This design was run with a modified .lib file in place of the original IHP SG13G2 PDK's. Gate delays, capacitances and power were changed (see the excerpt below), so these are not the results of the original IHP SG13G2. The PDK's .lef, .gds and wire RC files are unchanged.

===== config.mk =====
export PLATFORM = ihp-sg13g2
export DESIGN_NAME = byte_uart_tx
export DESIGN_NICKNAME = d
export VERILOG_FILES = /design/src/rtl/byte_uart_pkg.sv /design/src/rtl/uart_bit_timer.sv /design/src/rtl/byte_uart_tx.sv
export SDC_FILE = /design/constraint.sdc
export NUM_CORES = 1
export LEC_CHECK = 0
export BUFFER_PORTS_ARGS = -buffer_cell sg13g2_buf_1
export CORE_MARGIN = 20
export CORE_UTILIZATION = 35
export DETAILED_ROUTE_END_ITERATION = 12
export LIB_FILES = /design/modified/sg13g2_stdcell_typ_1p20V_25C.lib
export MAX_ROUTING_LAYER = Metal4
export RECOVER_POWER = 25
export SLEW_MARGIN = 20
export SYNTH_ARGS = -nofsm -noshare
export SYNTH_HDL_FRONTEND = slang
export SYNTH_SLANG_ARGS = --single-unit

===== constraint.sdc =====
create_clock -name clk -period 1.4 [get_ports clk]
set_input_delay 0.07 -clock clk [delete_from_list [all_inputs] [get_ports clk]]
set_output_delay 0.07 -clock clk [all_outputs]
set_load 0.05 [all_outputs]

===== src/rtl/byte_uart_pkg.sv =====
// rtl/byte_uart_pkg.sv - shared types and frame constants for the byte UART transmitter
package byte_uart_pkg;

    typedef enum logic [1:0] {
        IDLE  = 2'd0,
        START = 2'd1,
        DATA  = 2'd2,
        STOP  = 2'd3
    } uart_state_t;

    localparam int   UART_DATA_BITS = 8;
    localparam logic UART_START_LVL = 1'b0;
    localparam logic UART_STOP_LVL  = 1'b1;

endpackage


===== src/rtl/uart_bit_timer.sv =====
// rtl/uart_bit_timer.sv - free-running bit-time counter with terminal-count tick
module uart_bit_timer #(
    parameter int CLKS_PER_BIT = 16
) (
    input  logic clk,
    input  logic rst,
    input  logic clear,
    output logic tick
);

    if (CLKS_PER_BIT < 2) begin : g_bad_clks_per_bit
        $error("uart_bit_timer: CLKS_PER_BIT must be at least 2");
    end

    localparam int CW = $clog2(CLKS_PER_BIT);
    localparam logic [CW-1:0] LAST = CW'(CLKS_PER_BIT - 1);

    logic [CW-1:0] cnt;

    // Count 0..CLKS_PER_BIT-1 and wrap; clear realigns bit boundaries to an accept edge
    always_ff @(posedge clk) begin
        if (rst || clear) begin
            cnt <= '0;
        end else if (cnt == LAST) begin
            cnt <= '0;
        end else begin
            cnt <= cnt + CW'(1);
        end
    end

    assign tick = (cnt == LAST);

endmodule


===== src/rtl/byte_uart_tx.sv =====
// rtl/byte_uart_tx.sv - 8N1 UART transmitter taking one byte per valid/ready handshake
module byte_uart_tx
    import byte_uart_pkg::*;
#(
    parameter int CLKS_PER_BIT = 16
) (
    input  logic       clk,
    input  logic       rst,
    input  logic [7:0] data_in,
    input  logic       valid,
    output logic       ready,
    output logic       tx,
    output logic       done
);

    localparam int IDX_W = $clog2(UART_DATA_BITS);
    localparam logic [IDX_W-1:0] LAST_IDX = IDX_W'(UART_DATA_BITS - 1);

    uart_state_t               state;
    logic [UART_DATA_BITS-1:0] shreg;
    logic [IDX_W-1:0]          idx;
    logic                      tick;
    logic                      accept;

    // ready drops combinationally with rst so a byte offered during reset is never taken
    assign ready  = (state == IDLE) && !rst;
    assign accept = valid && ready;

    uart_bit_timer #(
        .CLKS_PER_BIT(CLKS_PER_BIT)
    ) u_bit_timer (
        .clk  (clk),
        .rst  (rst),
        .clear(accept),
        .tick (tick)
    );

    // Frame sequencer: start bit, 8 data bits LSB first, stop bit; tx and done are registered
    always_ff @(posedge clk) begin
        if (rst) begin
            state <= IDLE;
            shreg <= '0;
            idx   <= '0;
            tx    <= UART_STOP_LVL;
            done  <= 1'b0;
        end else begin
            done <= 1'b0;
            case (state)
                IDLE: begin
                    if (valid) begin
                        shreg <= data_in;
                        idx   <= '0;
                        tx    <= UART_START_LVL;
                        state <= START;
                    end
                end
                START: begin
                    if (tick) begin
                        tx    <= shreg[0];
                        state <= DATA;
                    end
                end
                DATA: begin
                    if (tick) begin
                        if (idx == LAST_IDX) begin
                            tx    <= UART_STOP_LVL;
                            state <= STOP;
                        end else begin
                            idx   <= idx + IDX_W'(1);
                            shreg <= shreg >> 1;
                            tx    <= shreg[1];
                        end
                    end
                end
                STOP: begin
                    if (tick) begin
                        done  <= 1'b1;
                        state <= IDLE;
                    end
                end
                default: begin
                    tx    <= UART_STOP_LVL;
                    state <= IDLE;
                end
            endcase
        end
    end

endmodule


===== ihp-sg13g2_excerpts/config.mk =====
# From ihp-sg13g2/config.mk (excerpt)
# A value set with ?= is a default, which the design's own settings replace.
export DONT_USE_CELLS += \
sg13g2_lgcp_1 \
sg13g2_sighold \
sg13g2_slgcp_1 \
sg13g2_dfrbp_2
export IO_PLACER_V ?= Metal2
export IO_PLACER_H ?= Metal3
export CORE_MARGIN ?= 17.5
export PLACE_DENSITY ?= 0.65
export MIN_ROUTING_LAYER    ?= Metal2
export MAX_ROUTING_LAYER    ?= Metal5

===== ihp-sg13g2_excerpts/tech.lef =====
# From ihp-sg13g2/lef/sg13g2_tech.lef (excerpt)
LAYER Metal1
  TYPE ROUTING ;
  DIRECTION HORIZONTAL ;
  PITCH 0.42 ;
  WIDTH 0.16 ;
END Metal1
LAYER Metal2
  TYPE ROUTING ;
  DIRECTION VERTICAL ;
  PITCH 0.48 ;
  WIDTH 0.20 ;
END Metal2
LAYER Metal3
  TYPE ROUTING ;
  DIRECTION HORIZONTAL ;
  PITCH 0.42 ;
  WIDTH 0.20 ;
END Metal3
LAYER Metal4
  TYPE ROUTING ;
  DIRECTION VERTICAL ;
  PITCH 0.48 ;
  WIDTH 0.20 ;
END Metal4
LAYER Metal5
  TYPE ROUTING ;
  DIRECTION HORIZONTAL ;
  PITCH 0.42 ;
  WIDTH 0.20 ;
END Metal5
# From ihp-sg13g2/lef/sg13g2_stdcell.lef (excerpt)
SITE CoreSite
  CLASS CORE ;
  SIZE 0.48 BY 3.78 ;
END CoreSite

===== ihp-sg13g2_excerpts/setRC.tcl =====
# From ihp-sg13g2/setRC.tcl (excerpt)
# kohm/um and pF/um, for estimates until the routed wires are extracted.
set_layer_rc -layer Metal2 -resistance 2.53519E-03 -capacitance 1.69121E-04
set_layer_rc -layer Metal3 -resistance 1.54329E-03 -capacitance 1.82832E-04
set_layer_rc -layer Metal4 -resistance 6.31424E-04 -capacitance 1.66454E-04
set_layer_rc -layer Metal5 -resistance 6.84051E-04 -capacitance 8.57431E-05
set_wire_rc -signal -resistance 2.07259E-03 -capacitance 1.73072E-04
set_wire_rc -clock -resistance 2.48603E-03 -capacitance 1.44812E-04

===== ihp-sg13g2_excerpts/modified/cells.lib =====
/* modified .lib: these are not the original PDK's values */
/* Excerpt of the modified library that the flow read. Cells: for some kinds of gate, the type with
   the most total area after synthesis. Some cells of the worst setup path after layout are
   included. Some of that path's arcs have their delay table, with only the index points near the
   path's slews and loads. Of an arc's conditions, only those that set its delay on the path are
   kept. Further tables are examples, with their first few index points only. Other cells,
   attributes and tables are omitted. */
/* /design/modified/sg13g2_stdcell_typ_1p20V_25C.lib (modified) */
library (sg13g2_stdcell_typ_1p20V_25C) {
  delay_model : table_lookup;
  capacitive_load_unit (1,pf);
  leakage_power_unit : "1pW";
  time_unit : "1ns";
  voltage_unit : "1V";
  nom_voltage : 1.2;
  power_lut_template (POWER_7x7ds1) {
    variable_1 : input_transition_time;
    variable_2 : total_output_net_capacitance;
  }
  lu_table_template (TIMING_DELAY_7x7ds1) {
    variable_1 : input_net_transition;
    variable_2 : total_output_net_capacitance;
  }
  power_lut_template (passive_POWER_7x1ds1) {
    variable_1 : input_transition_time;
  }
  cell (sg13g2_a21oi_1) {
    area : 9.072;
    cell_leakage_power : 207.203;
    pin (Y) {
      direction : "output";
      function : "!((A1*A2)+B1)";
      max_capacitance : 0.3;
      timing () {
        related_pin : "A1";
        timing_sense : negative_unate;
        timing_type : combinational;
        cell_rise (TIMING_DELAY_7x7ds1) {
          index_1 ("0.0186, 0.0966");
          index_2 ("0.001, 0.0234");
          values ( \
            "0.0497248, 0.189425", \
            "0.0770067, 0.223832" \
          );
        }
      }
      internal_power () {
        related_pin : "B1";
        rise_power (POWER_7x7ds1) {
          index_1 ("0.0186, 0.0966, 0.174");
          index_2 ("0.001, 0.0234, 0.039");
          values ( \
            "0.00231502, 0.00277691, 0.0027343", \
            "0.00225366, 0.00252001, 0.00256959", \
            "0.00241263, 0.00244099, 0.00250241" \
          );
        }
      }
    }
    pin (A1) {
      direction : "input";
      capacitance : 0.00250155;
    }
    pin (A2) {
      direction : "input";
      capacitance : 0.00253108;
    }
    pin (B1) {
      direction : "input";
      capacitance : 0.00238898;
    }
  }
  cell (sg13g2_and3_1) {
    area : 12.7008;
    cell_leakage_power : 250.792;
    pin (X) {
      direction : "output";
      function : "(A*B*C)";
      max_capacitance : 0.3;
      timing () {
        related_pin : "A";
        timing_sense : positive_unate;
        timing_type : combinational;
        cell_rise (TIMING_DELAY_7x7ds1) {
          index_1 ("0.0186, 0.0966");
          index_2 ("0.001, 0.0234");
          values ( \
            "0.0845064, 0.155578", \
            "0.114398, 0.185949" \
          );
        }
      }
    }
    pin (A) {
      direction : "input";
      capacitance : 0.00291608;
    }
    pin (B) {
      direction : "input";
      capacitance : 0.00289157;
    }
    pin (C) {
      direction : "input";
      capacitance : 0.00290085;
    }
  }
  cell (sg13g2_buf_1) {
    area : 7.2576;
    pin (X) {
      direction : "output";
      function : "A";
      max_capacitance : 0.3;
      timing () {
        related_pin : "A";
        timing_sense : positive_unate;
        timing_type : combinational;
        cell_rise (TIMING_DELAY_7x7ds1) {
          index_1 ("0.0186, 0.0966");
          index_2 ("0.039, 0.0648");
          values ( \
            "0.135057, 0.196196", \
            "0.163944, 0.224986" \
          );
        }
      }
    }
    pin (A) {
      direction : "input";
      capacitance : 0.00269343;
    }
  }
  cell (sg13g2_buf_2) {
    area : 9.072;
    cell_leakage_power : 212.408;
    pin (X) {
      direction : "output";
      function : "A";
      max_capacitance : 0.6;
    }
    pin (A) {
      direction : "input";
      capacitance : 0.00311692;
    }
  }
  cell (sg13g2_dfrbpq_1) {
    area : 48.9888;
    cell_leakage_power : 913.824;
    pin (Q) {
      direction : "output";
      function : "IQ";
      max_capacitance : 0.3;
      timing () {
        related_pin : "CLK";
        timing_sense : non_unate;
        timing_type : rising_edge;
        cell_rise (TIMING_DELAY_7x7ds1) {
          index_1 ("0.0186, 0.0966");
          index_2 ("0.0234, 0.039, 0.0648");
          values ( \
            "0.283592, 0.339036, 0.43103", \
            "0.332419, 0.388012, 0.479547" \
          );
        }
      }
    }
    pin (CLK) {
      direction : "input";
      capacitance : 0.00279738;
      internal_power () {
        rise_power (passive_POWER_7x1ds1) {
          index_1 ("0.0186, 0.0966, 0.174");
          values ( \
            "0.0117096, 0.0113001, 0.0113281" \
          );
        }
      }
    }
    pin (D) {
      direction : "input";
      capacitance : 0.00143382;
    }
    pin (RESET_B) {
      direction : "input";
      capacitance : 0.00513753;
    }
    ff (IQ,IQN) {
      clear : "RESET_B'";
      clocked_on : "CLK";
      next_state : "D";
    }
  }
  cell (sg13g2_inv_1) {
    area : 5.4432;
    cell_leakage_power : 95.7649;
    pin (Y) {
      direction : "output";
      function : "!(A)";
      max_capacitance : 0.3;
      timing () {
        related_pin : "A";
        timing_sense : negative_unate;
        timing_type : combinational;
        cell_rise (TIMING_DELAY_7x7ds1) {
          index_1 ("0.0186, 0.0966, 0.174");
          index_2 ("0.001, 0.0234, 0.039");
          values ( \
            "0.0232381, 0.0959335, 0.144795", \
            "0.0450117, 0.143938, 0.194746", \
            "0.055889, 0.181964, 0.238698" \
          );
        }
      }
    }
    pin (A) {
      direction : "input";
      capacitance : 0.00249468;
    }
  }
  cell (sg13g2_mux2_1) {
    area : 18.144;
    cell_leakage_power : 406.459;
    pin (X) {
      direction : "output";
      function : "(!S*A0)+(S*A1)";
      max_capacitance : 0.3;
      timing () {
        related_pin : "S";
        timing_sense : negative_unate;
        timing_type : combinational;
        when : "(A0 * !A1)";
        cell_fall (TIMING_DELAY_7x7ds1) {
          index_1 ("0.0966, 0.174, 0.3294, 0.6408");
          index_2 ("0.001, 0.0234");
          values ( \
            "0.163392, 0.226097", \
            "0.183603, 0.246195", \
            "0.212593, 0.275275", \
            "0.254996, 0.317701" \
          );
        }
      }
    }
    pin (A0) {
      direction : "input";
      capacitance : 0.00278055;
    }
    pin (A1) {
      direction : "input";
      capacitance : 0.00288461;
    }
    pin (S) {
      direction : "input";
      capacitance : 0.00505031;
    }
  }
  cell (sg13g2_nand2b_1) {
    area : 9.072;
    pin (Y) {
      direction : "output";
      function : "!(!A_N*B)";
      max_capacitance : 0.3;
      timing () {
        related_pin : "A_N";
        timing_sense : positive_unate;
        timing_type : combinational;
        cell_rise (TIMING_DELAY_7x7ds1) {
          index_1 ("0.0966, 0.174, 0.3294, 0.6408");
          index_2 ("0.001, 0.0234");
          values ( \
            "0.0760426, 0.134822", \
            "0.0947628, 0.154079", \
            "0.121141, 0.182451", \
            "0.156782, 0.223609" \
          );
        }
      }
    }
    pin (A_N) {
      direction : "input";
      capacitance : 0.00221976;
    }
    pin (B) {
      direction : "input";
      capacitance : 0.00299512;
    }
  }
  cell (sg13g2_nand3_1) {
    area : 9.072;
    cell_leakage_power : 129.905;
    pin (Y) {
      direction : "output";
      function : "!(A*B*C)";
      max_capacitance : 0.3;
    }
    pin (A) {
      direction : "input";
      capacitance : 0.00285097;
    }
    pin (B) {
      direction : "input";
      capacitance : 0.0029794;
    }
    pin (C) {
      direction : "input";
      capacitance : 0.00294938;
    }
  }
  cell (sg13g2_nor3_1) {
    area : 9.072;
    cell_leakage_power : 214.89;
    pin (Y) {
      direction : "output";
      function : "!(A+B+C)";
      max_capacitance : 0.3;
      timing () {
        related_pin : "C";
        timing_sense : negative_unate;
        timing_type : combinational;
        cell_rise (TIMING_DELAY_7x7ds1) {
          index_1 ("0.0186, 0.0966");
          index_2 ("0.001, 0.0234, 0.039");
          values ( \
            "0.0412275, 0.191927, 0.294388", \
            "0.059946, 0.21399, 0.316852" \
          );
        }
        cell_fall (TIMING_DELAY_7x7ds1) {
          index_1 ("0.0186, 0.0966");
          index_2 ("0.001, 0.0234, 0.039");
          values ( \
            "0.0178981, 0.0549802, 0.079884", \
            "0.0355675, 0.0895823, 0.116758" \
          );
        }
      }
      internal_power () {
        related_pin : "C";
        rise_power (POWER_7x7ds1) {
          index_1 ("0.0186, 0.0966");
          index_2 ("0.001, 0.0234, 0.039");
          values ( \
            "0.00333837, 0.00370559, 0.00369836", \
            "0.00318666, 0.00346449, 0.00348144" \
          );
        }
      }
    }
    pin (A) {
      direction : "input";
      capacitance : 0.00258944;
    }
    pin (B) {
      direction : "input";
      capacitance : 0.00259914;
    }
    pin (C) {
      direction : "input";
      capacitance : 0.00249293;
    }
  }
  cell (sg13g2_o21ai_1) {
    area : 9.072;
    cell_leakage_power : 234.284;
    pin (Y) {
      direction : "output";
      function : "!((A1+A2)*B1)";
      max_capacitance : 0.3;
      timing () {
        related_pin : "A1";
        timing_sense : negative_unate;
        timing_type : combinational;
        cell_rise (TIMING_DELAY_7x7ds1) {
          index_1 ("0.0186, 0.0966, 0.174");
          index_2 ("0.001, 0.0234");
          values ( \
            "0.0655047, 0.219154", \
            "0.0934413, 0.250911", \
            "0.111606, 0.27809" \
          );
        }
      }
    }
    pin (A1) {
      direction : "input";
      capacitance : 0.0034727;
    }
    pin (A2) {
      direction : "input";
      capacitance : 0.00344082;
    }
    pin (B1) {
      direction : "input";
      capacitance : 0.00330592;
    }
  }
  cell (sg13g2_or2_2) {
    area : 10.8864;
    cell_leakage_power : 262.266;
    pin (X) {
      direction : "output";
      function : "(A+B)";
      max_capacitance : 0.6;
      timing () {
        related_pin : "A";
        timing_sense : positive_unate;
        timing_type : combinational;
        cell_rise (TIMING_DELAY_7x7ds1) {
          index_1 ("0.0186, 0.0966");
          index_2 ("0.001, 0.0468");
          values ( \
            "0.0612512, 0.127132", \
            "0.0994722, 0.16606" \
          );
        }
      }
    }
    pin (A) {
      direction : "input";
      capacitance : 0.00235785;
    }
    pin (B) {
      direction : "input";
      capacitance : 0.00219228;
    }
  }
  cell (sg13g2_tiehi) {
    area : 7.2576;
    cell_leakage_power : 65.034;
    pin (L_HI) {
      direction : "output";
      function : "1";
    }
  }
  cell (sg13g2_xor2_1) {
    area : 14.5152;
    cell_leakage_power : 353;
    pin (X) {
      direction : "output";
      function : "(A^B)";
      max_capacitance : 0.3;
      timing () {
        related_pin : "A";
        timing_sense : non_unate;
        timing_type : combinational;
        cell_rise (TIMING_DELAY_7x7ds1) {
          index_1 ("0.0186, 0.0966, 0.174");
          index_2 ("0.001, 0.0234, 0.039");
          values ( \
            "0.0475682, 0.15444, 0.227637", \
            "0.0707451, 0.181251, 0.254686", \
            "0.0849285, 0.20382, 0.27787" \
          );
        }
      }
    }
    pin (A) {
      direction : "input";
      capacitance : 0.00471112;
    }
    pin (B) {
      direction : "input";
      capacitance : 0.0042112;
    }
  }
}

The following results are with the modified .lib, not the original.
# ---- Use of the excerpt's cells after synthesis
# cell n area_um2
set synth_cells_by_type {}
lappend synth_cells_by_type {dfrbpq_1 19 930.8}
lappend synth_cells_by_type {nor3_1 17 154.2}
lappend synth_cells_by_type {a21oi_1 15 136.1}
lappend synth_cells_by_type {mux2_1 7 127.0}
lappend synth_cells_by_type {xor2_1 3 43.5}
lappend synth_cells_by_type {nand3_1 4 36.3}
lappend synth_cells_by_type {o21ai_1 4 36.3}
lappend synth_cells_by_type {inv_1 5 27.2}
lappend synth_cells_by_type {and3_1 2 25.4}
lappend synth_cells_by_type {buf_2 2 18.1}
lappend synth_cells_by_type {nand2b_1 2 18.1}
lappend synth_cells_by_type {or2_2 1 10.9}
lappend synth_cells_by_type {buf_1 1 7.3}
lappend synth_cells_by_type {tiehi 1 7.3}
lappend synth_cells_by_type {{types not in the excerpt (11)} 23 232.2}
lappend synth_cells_by_type {total 106 1810.7}

# ---- Cell delays on the worst setup path of the routed design
# With extracted wires. A load is pins plus wire; the timer also models wire resistance, so a delay can differ from the table's value at that load.
dict set report layout_launch {
  kind {register to register}
  launch_clock_arrival_ns 0.1557
}
# cell pins edges input_wire_delay_ns in_slew_ns fanout load_cap_pF cell_delay_ns
set layout_arcs {}
lappend layout_arcs {dfrbpq_1 CLK->Q rise->rise 0.0000 0.0338 8 0.0328 0.3260}
lappend layout_arcs {nand2b_1 A_N->Y rise->rise 0.0006 0.1770 5 0.0172 0.1381}
lappend layout_arcs {buf_1 A->X rise->rise 0.0001 0.0890 8 0.0540 0.1961}
lappend layout_arcs {mux2_1 S->X rise->fall 0.0008 0.1907 1 0.0043 0.1959}
lappend layout_arcs {nor3_1 C->Y fall->rise 0.0000 0.0365 1 0.0050 0.0725}
lappend layout_arcs {nor3_1 C->Y rise->fall 0.0001 0.0756 1 0.0039 0.0372}
dict set report layout_capture {
  t_arrival_ns 1.1232
  required_ns 1.4104
  slack_ns 0.2872
}

The following results are with the modified .lib, not the original.
==> flow_summary.json <==
{
  "wl_mm": 2.93,
  "gp_routability_congestion": 0.557,
  "portBuffers": 13,
  "outcome": "complete, no violations",
  "die_area_mm2": 0.0125,
  "drc_errors": 0,
  "row_count": 18,
  "crit_type": "register to register",
  "chipWidth_um": 112,
  "tightest_slew_ns": 0.217,
  "grt_pass1_vias": 838,
  "hold_violations": 0,
  "clkLatencyLatePin_ns": 0.16,
  "cts_resized": 0,
  "max_clock_freq_mhz": 899,
  "dp_hpwl_mm": 2.26,
  "crit_arrival_ns": 1.12,
  "postCtsHoldBufs": 0,
  "slew-limit-headroom": 0.913,
  "p_leak_uw": 0.212,
  "synth.ff_latch_count": 19,
  "yosysSeqAreaShare": 0.514,
  "fillers": 305,
  "min_from": "rst",
  "yosys.area.top_type": "dfrbpq_1",
  "cp.required_ns": 1.41,
  "clk_path_buf_depth": 2,
  "fin_skew_ns": 0.00352,
  "slew_viol_final": 0,
  "hold_ws_ns": 0.102,
  "grt.total_usage": 0.0510,
  "worstPathMaxFanout": 8,
  "fin_crit_ns": 1.11,
  "start_util": 0.372,
  "post-route-period-util": 0.795,
  "viasPerCell": 5.65,
  "r2r_slack_ns": 0.29,
  "wire_per_inst_um": 20.3,
  "cts.sink_count": 19,
  "die_y_um": 112,
  "max_cap_viol_count": 0,
  "hold_path.class": "input pin to register",
  "grt_setup_unrepaired": "no",
  "drtIter0Drc": 44,
  "yosysTopAreaCellShare": 0.514,
  "htreeDepth": 2,
  "setup_viol": 0,
  "yosys_warnings": 1,
  "ys.flop_type": "dfrbpq_1",
  "power_density_mw_per_mm2": 590,
  "drive_gt1_frac": 0.0556,
  "synth_area_mm2": 0.00181,
  "cts_setup_buffers": 0,
  "cts_tree": "done",
  "well_tap_count": 0,
  "synth_area_per_cell_um2": 17.1,
  "cts-root-buf": "buf_4",
  "ioPinCount": 14,
  "layout.nets": 156,
  "detail-route-antenna-nets": 0,
  "postSynthCellCount": 106,
  "grt_pass1_wl_mm": 4.95,
  "vias": 813,
  "drv_fanout": 0,
  "final_cell_mix": "19 x dfrbpq_1, 19 x tiehi, 18 x buf_1, 17 x nor3_1, 15 x a21oi_1",
  "syn_to_final_growth_pct": 16.7,
  "synth_cell_types": 25,
  "grt_max_degree": 9,
  "n_antenna_cell": 0,
  "core_area_mm2": 0.00487,
  "yosys-top-cells-area": "dfrbpq_1 51%, nor3_1 8.5%, a21oi_1 7.5%, mux2_1 7.0%, nor2_1 3.6%",
  "rr_startpoint": "state[0]",
  "end_kind": "register",
  "drtPass1Iterations": 4,
  "finalSetupTns_ns": 0,
  "grt_overflow": 0,
  "setup.worst_path.start_class": "register",
  "crit_start": "state[0]",
  "path_clk_slew_ns": 0.03,
  "antenna_found_initial": 0,
  "cts_buffers": 5,
  "peakVddDrop_uv": 1820
}
[through the flow]
step / util / setup slack (ns) / area (um^2) / instances / power, uW
finish: 0.434 / 0.287 / 2110 / 144 / 1250
global route: 0.434 / 0.203 / 2110 / 144 / 1290
CTS: 0.434 / 0.277 / 2110 / 144 / 1260
detailed placement: 0.418 / 0.292 / 2030 / 138 / 906
global placement: 0.418 / 0.324 / 2030 / 138 / 904
floorplan: - / 0.485 / 1940 / 124 / 882
[power breakdown]
| group | switching, uW | total, uW | internal, uW |
|---|---|---|---|
| logic | 41.1 | 77.4 | 36.2 |
| clock network | 119 | 349 | 230 |
| registers | 12.2 | 821 | 809 |
[path summary, 6_finish.rpt]
kind,depth (start not counted),to
worst max-delay path,5,shreg[6]
worst min-delay path,2,shreg[5]
worst max register to register,5,shreg[6]
worst min register to register,2,shreg[5]
[logic make-up (layout without fill, tap and decap cells)]
family / Yosys count / in the layout / synth area share
buffers and inverters: 9 / 29 / 0.0371
XOR/XNOR: 5 / 5 / 0.0401
flip-flops: 19 / 19 / 0.514
multiplexers: 7 / 7 / 0.0701
AO/OA/AOI/OAI: 21 / 21 / 0.108
AND/OR/NAND/NOR: 44 / 44 / 0.226
other: 1 / 19 / 0.00401
[worst max-delay path, stage by stage, from the launching register on]
cell and delay, ns:
dfrbpq_1 0.33, nand2b_1 0.14, buf_1 0.20, mux2_1 0.20, nor3_1 0.07, nor3_1 0.04
[synthesized netlist by cell type (2+ instances only)]
master     n
inv_1      5
xnor2_1    2
nand4_1    3
nand2_1    2
nor2_1     9
buf_2      2
mux2_1     7
nand3_1    4
a21oi_1   15
o21ai_1    4
dfrbpq_1  19
nand2b_1   2
xor2_1     3
and3_1     2
nor3_1    17
[layout make-up]
| class | count | area (um^2) | share of cell area |
|---|---|---|---|
| sequential | 19 | 931 | 0.440 |
| multi-input combinational | 77 | 806 | 0.381 |
| tie | 19 | 138 | 0.0652 |
| timing repair buffer | 18 | 131 | 0.0618 |
| clock buffer | 6 | 81.6 | 0.0386 |
| inverter | 5 | 27.2 | 0.0129 |
[flip-flops by register name, indices dropped and copies added, names as in the netlist]
| signal | cells |
|---|---|
| shreg | 8 |
| u_bit_timer.cnt | 4 |
| idx | 3 |
| state | 2 |
| done | 1 |
| tx | 1 |
[routing by layer]
layer / GRT usage / up-vias / wire, um
Metal1: - / 450 / -
Metal2: 0.101 / 348 / 1670
Metal3: 0.0519 / 15 / 1170
Metal4: 0 / 0 / 89
Metal5: - / - / 0
(Power assumes the default switching activity.)
